### src/rtl/top_score_board.sv
// Ranked leaderboard of the N best scores with a rank-select
// seven-segment read-out. W must equal 4*DIGITS (packed BCD).
// Scores are compared as raw unsigned vectors. For packed BCD this
// gives the same order as decimal.

module BCD_decoder (
    input  logic [3:0] bcd,
    input  logic       dp,
    output logic [7:0] seg
);
    logic [6:0] segs;

    // Active-high segments {g,f,e,d,c,b,a}; non-BCD nibbles are blanked
    always_comb begin
        segs = 7'h00;
        case (bcd)
            4'd0: segs = 7'h3F;
            4'd1: segs = 7'h06;
            4'd2: segs = 7'h5B;
            4'd3: segs = 7'h4F;
            4'd4: segs = 7'h66;
            4'd5: segs = 7'h6D;
            4'd6: segs = 7'h7D;
            4'd7: segs = 7'h07;
            4'd8: segs = 7'h7F;
            4'd9: segs = 7'h6F;
            default: segs = 7'h00;
        endcase
    end

    assign seg = {dp, segs};
endmodule

module top_score_board #(
    parameter int W           = 16,
    parameter int DIGITS      = 4,
    parameter int N           = 4,
    parameter int LOW_IS_BEST = 1,
    parameter int RW          = $clog2(N + 1)
) (
    input  logic                  clk,
    input  logic                  reset_n,
    input  logic [W-1:0]          score,
    input  logic                  score_valid,
    input  logic                  clear,
    input  logic [RW-1:0]         rank_sel,
    output logic [8*DIGITS-1:0]   hex,
    output logic [W-1:0]          sel_score,
    output logic                  sel_valid,
    output logic [RW-1:0]         entries,
    output logic                  ins_taken,
    output logic [RW-1:0]         ins_rank,
    output logic                  new_best
);
    logic [W-1:0]  val_q [N];
    logic [W-1:0]  val_d [N];
    logic [N-1:0]  vld_q, vld_d;
    logic [RW-1:0] entries_q, entries_d;
    logic          ins_taken_q, ins_taken_d;
    logic [RW-1:0] ins_rank_q, ins_rank_d;
    logic          new_best_q, new_best_d;
    logic          score_valid_q, score_valid_d;

    logic          ev;
    logic          ins_found;
    logic [RW-1:0] ins_pos;

    // A held-high strobe counts only once, on its rising edge.
    assign ev = score_valid & ~score_valid_q;

    function automatic logic better(input logic [W-1:0] a, input logic [W-1:0] b);
        if (LOW_IS_BEST != 0) return a < b;
        else                  return a > b;
    endfunction

    // The insertion point is the first empty slot, or the first entry
    // that the new score strictly beats. Because the test is strict,
    // an equal score lands after the entry that is already there.
    always_comb begin
        ins_found = 1'b0;
        ins_pos   = '0;
        for (int k = 0; k < N; k++) begin
            if (!ins_found && (!vld_q[k] || better(score, val_q[k]))) begin
                ins_found = 1'b1;
                ins_pos   = RW'(k);
            end
        end
    end

    // Next-state: clear wins, else single-edge shift-and-insert
    always_comb begin
        val_d         = val_q;
        vld_d         = vld_q;
        entries_d     = entries_q;
        ins_taken_d   = 1'b0;
        ins_rank_d    = ins_rank_q;
        new_best_d    = 1'b0;
        score_valid_d = score_valid;

        if (clear) begin
            vld_d      = '0;
            entries_d  = '0;
            ins_rank_d = '0;
        end else if (ev && ins_found) begin
            for (int k = 1; k < N; k++) begin
                if (k > int'(ins_pos)) begin
                    val_d[k] = val_q[k-1];
                    vld_d[k] = vld_q[k-1];
                end
            end
            for (int k = 0; k < N; k++) begin
                if (k == int'(ins_pos)) begin
                    val_d[k] = score;
                    vld_d[k] = 1'b1;
                end
            end
            entries_d   = (entries_q == RW'(N)) ? entries_q : entries_q + RW'(1);
            ins_taken_d = 1'b1;
            ins_rank_d  = ins_pos;
            new_best_d  = (ins_pos == '0);
        end
    end

    // State registers; asynchronous reset wipes the whole board at once
    always_ff @(posedge clk or negedge reset_n) begin
        if (!reset_n) begin
            for (int k = 0; k < N; k++) val_q[k] <= '0;
            vld_q         <= '0;
            entries_q     <= '0;
            ins_taken_q   <= 1'b0;
            ins_rank_q    <= '0;
            new_best_q    <= 1'b0;
            score_valid_q <= 1'b0;
        end else begin
            val_q         <= val_d;
            vld_q         <= vld_d;
            entries_q     <= entries_d;
            ins_taken_q   <= ins_taken_d;
            ins_rank_q    <= ins_rank_d;
            new_best_q    <= new_best_d;
            score_valid_q <= score_valid_d;
        end
    end

    // Rank-select read-out; an out-of-range rank matches no entry and reads as empty
    always_comb begin
        sel_valid = 1'b0;
        sel_score = '0;
        for (int k = 0; k < N; k++) begin
            if (rank_sel == RW'(k)) begin
                sel_valid = vld_q[k];
                sel_score = vld_q[k] ? val_q[k] : '0;
            end
        end
    end

    for (genvar i = 0; i < DIGITS; i++) begin : g_digit
        BCD_decoder u_dec (
            .bcd (sel_score[4*i +: 4]),
            .dp  (i == DIGITS - 1),
            .seg (hex[8*i +: 8])
        );
    end

    assign entries   = entries_q;
    assign ins_taken = ins_taken_q;
    assign ins_rank  = ins_rank_q;
    assign new_best  = new_best_q;
endmodule

### config.mk
export PLATFORM = asap7
export DESIGN_NAME = top_score_board
export DESIGN_NICKNAME = d
export VERILOG_FILES = /design/src/rtl/top_score_board.sv
export SDC_FILE = /design/constraint.sdc
export NUM_CORES = 1
export LEC_CHECK = 0
export BUFFER_PORTS_ARGS = -buffer_cell BUFx3_ASAP7_75t_R
export CORE_ASPECT_RATIO = 1.25
export CORE_MARGIN = 1
export CORE_UTILIZATION = 45
export CORNER = BC
export CTS_CLUSTER_SIZE = 24
export DETAILED_ROUTE_END_ITERATION = 7
export GPL_ROUTABILITY_DRIVEN = 0
export MAX_ROUTING_LAYER = M5
export PLACE_DENSITY = 0.68
export SLEW_MARGIN = 5
export SYNTH_ARGS = -nofsm -noshare
export SYNTH_HDL_FRONTEND = slang
export SYNTH_SLANG_ARGS = --single-unit
### constraint.sdc
# times in ps, capacitances in fF
create_clock -name clk -period 285 [get_ports clk]
set_clock_uncertainty 5 [all_clocks]
set_input_delay 42.75 -clock clk [delete_from_list [all_inputs] [get_ports clk]]
set_output_delay 42.75 -clock clk [all_outputs]
set_load 1 [all_outputs]
==> run metrics, run 1 <==
status finished, violations left; failing checks negative setup slack; cts bufs inserted 9; max-cap violations 0; CP Capture Type primary output; Fin Setup TNS -1169 ps; Post-Synthesis Cells ~700; grt ovf 0; worst skew pair latency 50 ps; synthesis-to-finish area growth 30.81%; clock power share 16.3%; Netlist cell types 38; post-synthesis sequential area ratio 31.27%; wl on M2 838 um; number of antenna diodes 0; largest net degree at the start of global routing 48; number of global-route vias before repair 7600; Die ar. 266.3 um2; Nets 1003; Least-Margin Pin Slew between 100 and 150 ps; share of layout cells above drive strength 1 a little over half; Non-Filler Instances 1101; WP data arrival 280 ps; slew margin rel. between 50% and 60%; ys flop type DFFASRHQNx1; antenna viol nets, final 0; Sw Share 36.37%; Worst Setup Start Kind register; post-route cell area 120.5 um2; CTS tree built; Die Width approximately 15 um; Rows 58; DRC violations left 0; Inst Count DP roughly 1100; Post-synth ARST share 100.0%; Final Util between 60% and 70%; Max IR drop VDD 3761 uV; Port Buffer Count 74; CP required 237 ps; hold slack 4.262 ps; core area approximately 200 um2; part of the power in registers 34.2%; via-per-instance ratio between 7 and 8; synthesized area per cell 0.1314 um2; drt wl/cell 2.399 um; CP max FO 5; Crit Path Class reg -> out; PwrDens 13990 nW/um2; vias post-DR 8194; Slew Viols, Final 0; M4 WL post-DR 238 um; FF+latch count, synth 76; drt pass-1 iters 4; P_leak between 80 and 90 nW; Yosys Warn Count 1; Tcrit/Tclk final 115.2%; first-pass GRT wire length 3.972 mm; final wirelength 2.641 mm; initial core utilization about 46%; IO Count 80; routed wire length on M3 1.474 mm; overall power between 1.5 and 2 mW; Final Critical Period around 330 ps; H-tree Lvls 3; setup ws final -43.18 ps; DP Worst Slack -13.31 ps; Combinational Power Share 49.5%; Syn Std Cell Area 92.13 um2; root buffer selected by CTS BUFx4; # clock sinks between 70 and 80; die height 18.00 um; P_sw 613.1 uW; achievable clock frequency 3047 MHz; placed inst area 114.2 um2; final HPWL from detailed placement 1.978 mm; Hold Path Class in -> reg; Cell Int Power 1.072 mW; RSZ-0062 raised after global routing true; final hold viol count 0; DRT iter0 DRCs 274; Max Root-Sink Buffers 2; final setup vio count 67; Overall Global Routing Usage between 10% and 20%; clock slew at reported path FFs 19 ps
-- critical path: stages, from the launching register on --
cell and delay (ps):
DFFASRHQNx1 46, OR4x1 34, BUFx6f 19, BUFx6f 13
OA22x2 16, OA211x2 32, INVx3 10, OR2x2 16
OA21x2 15, OA21x2 15, BUFx3 12
-- sequential cells by signal, indices dropped and copies added (netlist names) --
register,cells
score_valid_q,1
ins_rank,2
val_q,64
ins_taken,1
entries,3
new_best,1
vld_q,4
-- synth_stat cells, types with 2 or more instances --
| cell type | instances | area share, % |
|---|---|---|
| OAI21x1 | 5 | 0.63 |
| OR2x2 | 35 | 3.3 |
| OA22x2 | 24 | 3.8 |
| BUFx3 | 6 | 0.57 |
| OA211x2 | 87 | 11 |
| AO22x1 | 12 | 1.7 |
| DFFASRHQNx1 | 76 | 31 |
| INVx1 | 59 | 2.8 |
| BUFx2 | 53 | 4.2 |
| BUFx6f | 2 | 0.32 |
| AND4x1 | 5 | 0.55 |
| OR4x1 | 24 | 2.7 |
| MAJx2 | 5 | 0.71 |
| NOR2x1 | 20 | 1.9 |
| AND2x2 | 27 | 2.6 |
| AO21x1 | 77 | 7.3 |
| AO31x2 | 2 | 0.51 |
| AND5x1 | 4 | 0.51 |
| AOI211x1 | 3 | 0.57 |
| NAND2x1 | 19 | 1.8 |
| AOI21x1 | 57 | 7.2 |
| AOI22x1 | 7 | 1.1 |
| XOR2x1 | 3 | 0.57 |
| AO221x1 | 7 | 1.1 |
| AND3x1 | 6 | 0.57 |
| OR5x1 | 2 | 0.25 |
| XOR2x2 | 23 | 4.0 |
| OR3x1 | 5 | 0.47 |
| XNOR2x2 | 11 | 1.9 |
| OA21x2 | 27 | 3.0 |
-- layout make-up --
class                           instances  area [um2]
Tie cell                               81       3.543
Inverter                               60       2.960
Fill cell                            1031       79.05
Timing Repair Buffer                  247       23.43
Multi-Input combinational cell        503       56.57
Timing Repair inverter                  2      0.1312
Clock inverter                          5      0.4228
Sequential cell                        76       28.81
Clock buffer                           11       1.268
Tap cell                              116       3.383
-- final timing paths --
| kind | from | end | slack, ps | cells after the start |
|---|---|---|---|---|
| setup / recovery | vld_q[3] | hex[24] | -43 | 10 |
| hold / removal | score[6] | val_q[54] | 4 | 2 |
| setup reg to reg | val_q[40] | val_q[13] | -11 | 10 |
| hold reg to reg | val_q[0] | val_q[0] | 38 | 1 |
| max in group asynchronous | reset_n | val_q[10] | 203 | 3 |
| min in group asynchronous | reset_n | val_q[59] | 9 | 2 |
-- power groups by stage --
stage / clock (mW) / combinational (mW) / sequential, mW
floorplan: 0 / 0.516 / 0.613
global placement: 0 / 0.788 / 0.584
detailed placement: 0 / 0.796 / 0.586
CTS: 0.276 / 0.809 / 0.576
global route: 0.288 / 0.859 / 0.582
finish: 0.275 / 0.834 / 0.577
-- routing by layer --
layer	vias to the layer above	share of wire [%]	global-route usage [%]
M7	-	0	-
M6	0	0	-
M5	0	3.4	2.644
M4	83	9.0	2.047
M3	533	56	27.82
M2	4568	32	24.45
M1	3010	-	-
-- logic make-up after synthesis --
group | Yosys count | synth area share [%]
adder cells (fa/ha/maj) | 5 | 0.7121
other | 2 | 0.09495
AO/OA/AOI/OAI | 310 | 38.38
AND/OR/NAND/NOR | 148 | 14.76
XOR/XNOR | 38 | 6.678
buffers and inverters | 122 | 8.103
flip-flops | 76 | 31.27
-- cell usage in the layout, fill, tap and decap left out, types with 2 or more instances in the layout --
cell           n
INVx1         44
AND2x4         8
INVx4          5
BUFx6f        30
AOI211x1       3
XOR2x2        23
OAI21x1        5
OA211x2       87
BUFx3        209
OA21x2        28
BUFx8          2
AOI22x1        7
TIELOx1        4
AND5x1         4
INVx2         11
OR4x1         24
AO21x1        75
OR5x1          2
OR2x2         35
AO22x1        12
MAJx2          5
AND4x1         5
OR3x1          5
AOI21x1       57
XOR2x1         3
AO31x2         2
BUFx4          9
AO221x1        7
NAND2x1       17
DFFASRHQNx1   76
NOR2x1        20
BUFx2          7
TIEHIx1       77
INVx3          7
AO21x2         2
XNOR2x2       11
NAND2x2        3
AND2x2        20
AND3x1         6
OA22x2        24
-- repair_timing --
action / in CTS / in global routing
cloned: 4 / 3
hold buffers: 3 / 2
gates resized for setup: 17 / 35
endpoints found under the setup margin: 79 / 89
pin swaps: 41 / 21
setup buffers: 9 / 16
hold endpoints to repair: 2 / 4
(Power assumes the default switching activity.)
==> inputs of run 2 (changes only) <==
==> constraint.sdc (replaced) <==
# times in ps, capacitances in fF
create_clock -name clk -period 285 [get_ports clk]
set_clock_uncertainty 5 [all_clocks]
set_input_delay 71.25 -clock clk [delete_from_list [all_inputs] [get_ports clk]]
set_output_delay 71.25 -clock clk [all_outputs]
set_load 1 [all_outputs]
==> run metrics, run 2 (same netlist as run 1, synthesis figures left out) <==
status finished, violations left; failing checks negative setup slack; drt wl/cell 2.346 um (-2.2%); most frequent cells in the layout 204 x BUFx3, 87 x OA211x2, 77 x AO21x1, 77 x TIEHIx1, 76 x DFFASRHQNx1; Slew Viols, Final 0 (unchanged); initial core utilization 46.16% (unchanged); hold bufs inserted after CTS 0 (-3); via-per-instance ratio 7.526 (+1.1%); Largest Register val_q; worst skew pair latency 50 ps (about the same); Die Width 14.80 um (unchanged); Nets 1017 (+1.4%); P_leak 88.63 nW (+6.2%); Final Critical Period 354.6 ps (+26.39 ps); commonest non-fill, non-tap cell in the layout BUFx3; RSZ-0062 raised after global routing true; setup ws final -69.57 ps (-26.39 ps); root buffer selected by CTS BUFx4; slew margin rel. 64.86% (+11 points); share of layout cells above drive strength 1 55.26% (+1.3 points); final hold viol count 0 (unchanged); final wirelength 2.616 mm (-0.95%); cts bufs inserted 9 (unchanged); Least-Margin Pin Slew 112.5 ps (-35.65 ps); core area 199.6 um2 (unchanged); Inst Count DP 1070 (+1.9%); PwrDens 13750 nW/um2 (-1.7%); largest net degree at the start of global routing 35 (-27%); first-pass GRT wire length 3.913 mm (-1.5%); synthesis-to-finish area growth 34.61%; H-tree Lvls 3 (unchanged); achievable clock frequency 2820 MHz (-7.4%); DP Worst Slack -69.30 ps (-55.99 ps); CP Capture Type primary output; drt pass-1 iters 4 (unchanged); max-cap violations 0 (unchanged); hold slack 15.66 ps (+11.40 ps); Max Root-Sink Buffers 2 (unchanged); die height 18.00 um (unchanged); final HPWL from detailed placement 1.958 mm (-1.0%); Port Buffer Count 74 (unchanged); clock slew at reported path FFs 19 ps (about the same); Die ar. 266.3 um2 (unchanged); CP required 209 ps (-28 ps); antenna viol nets, final 0 (unchanged); WP data arrival 278 ps (-2 ps); Non-Filler Instances 1115 (+1.3%); number of antenna diodes 0 (unchanged); grt ovf 0 (unchanged); overall power 1.705 mW (+1.1%); Final Util 62.14% (+1.8 points); Max IR drop VDD 4132 uV (+9.9%); Worst Hold Depth 1 (-1); Rows 58 (unchanged); number of global-route vias before repair 7806 (+2.7%); max reg flops 64 (unchanged); # clock sinks 76 (unchanged); CP max FO 8 (+3); CTS tree built; depth of the worst register-to-register path 10 (unchanged); vias post-DR 8392 (+2.4%); Worst Setup Start Kind register; IO Count 80 (unchanged); DRC violations left 0 (unchanged); Hold Path Class in -> reg; Crit Path Class reg -> out; DRT iter0 DRCs 144 (-47%); Tcrit/Tclk final 124.4% (+9.3 points); Overall Global Routing Usage 15.09% (-0.39 points); final setup vio count 94 (+40%)
## run 2: layout make-up
cell class	instances	area (um2)
Tie cell	81	3.543
Timing Repair inverter	2	0.1312
Clock buffer	12	1.502
Timing Repair Buffer	260	25.95
Multi-Input combinational cell	504	57.04
Fill cell	1029	75.55
Inverter	60	3.295
Sequential cell	76	28.81
Clock inverter	4	0.3645
Tap cell	116	3.383
## run 2: what timing repair did
item	CTS	global route
endpoints found under the hold margin	0	0
setup endpoints to repair	86	94
pin swaps	38	42
setup buffers	19	11
cloned	3	4
resized for setup	45	27
## run 2: critical path, stage by stage (launching register included)
cell         delay [ps]
DFFASRHQNx1          46
OR4x1                31
BUFx3                17
BUFx6f               15
OA22x2               19
OA211x2              30
INVx2                 8
OR3x1                15
AO21x1               17
OA21x2               16
BUFx3                12
## run 2: final timing paths
path	slack [ps]	to	from
worst min-delay path	16	score_valid_q	score_valid
worst max register to register	-23	val_q[15]	val_q[42]
min in group asynchronous	22	val_q[15]	reset_n
worst max-delay path	-70	hex[8]	vld_q[1]
max in group asynchronous	188	val_q[38]	reset_n
worst min register to register	38	val_q[0]	val_q[0]
## run 2: stage by stage
stage / TNS (ps) / instance area (um2)
CTS: -2273 / 122.0
detailed placement: -4840 / 116.8
finish: -2668 / 124.0
global placement: -4660 / 116.8
global route: -3151 / 124.0
floorplan: -1928 / 97.53
## run 2: layer usage
layer / vias to the layer above / global-route usage, % / routed length, um
M7: - / - / 0
M6: 0 / - / 0
M5: 0 / 3.274 / 92
M4: 89 / 2.093 / 257
M3: 671 / 26.96 / 1470
M2: 4592 / 23.29 / 796
M1: 3040 / - / -
## run 2: power by group
part / leakage (nW) / internal [mW] / switching [mW]
registers: 9.12 / 0.484 / 0.100
logic: 78.0 / 0.472 / 0.352
clock network: 1.49 / 0.140 / 0.157
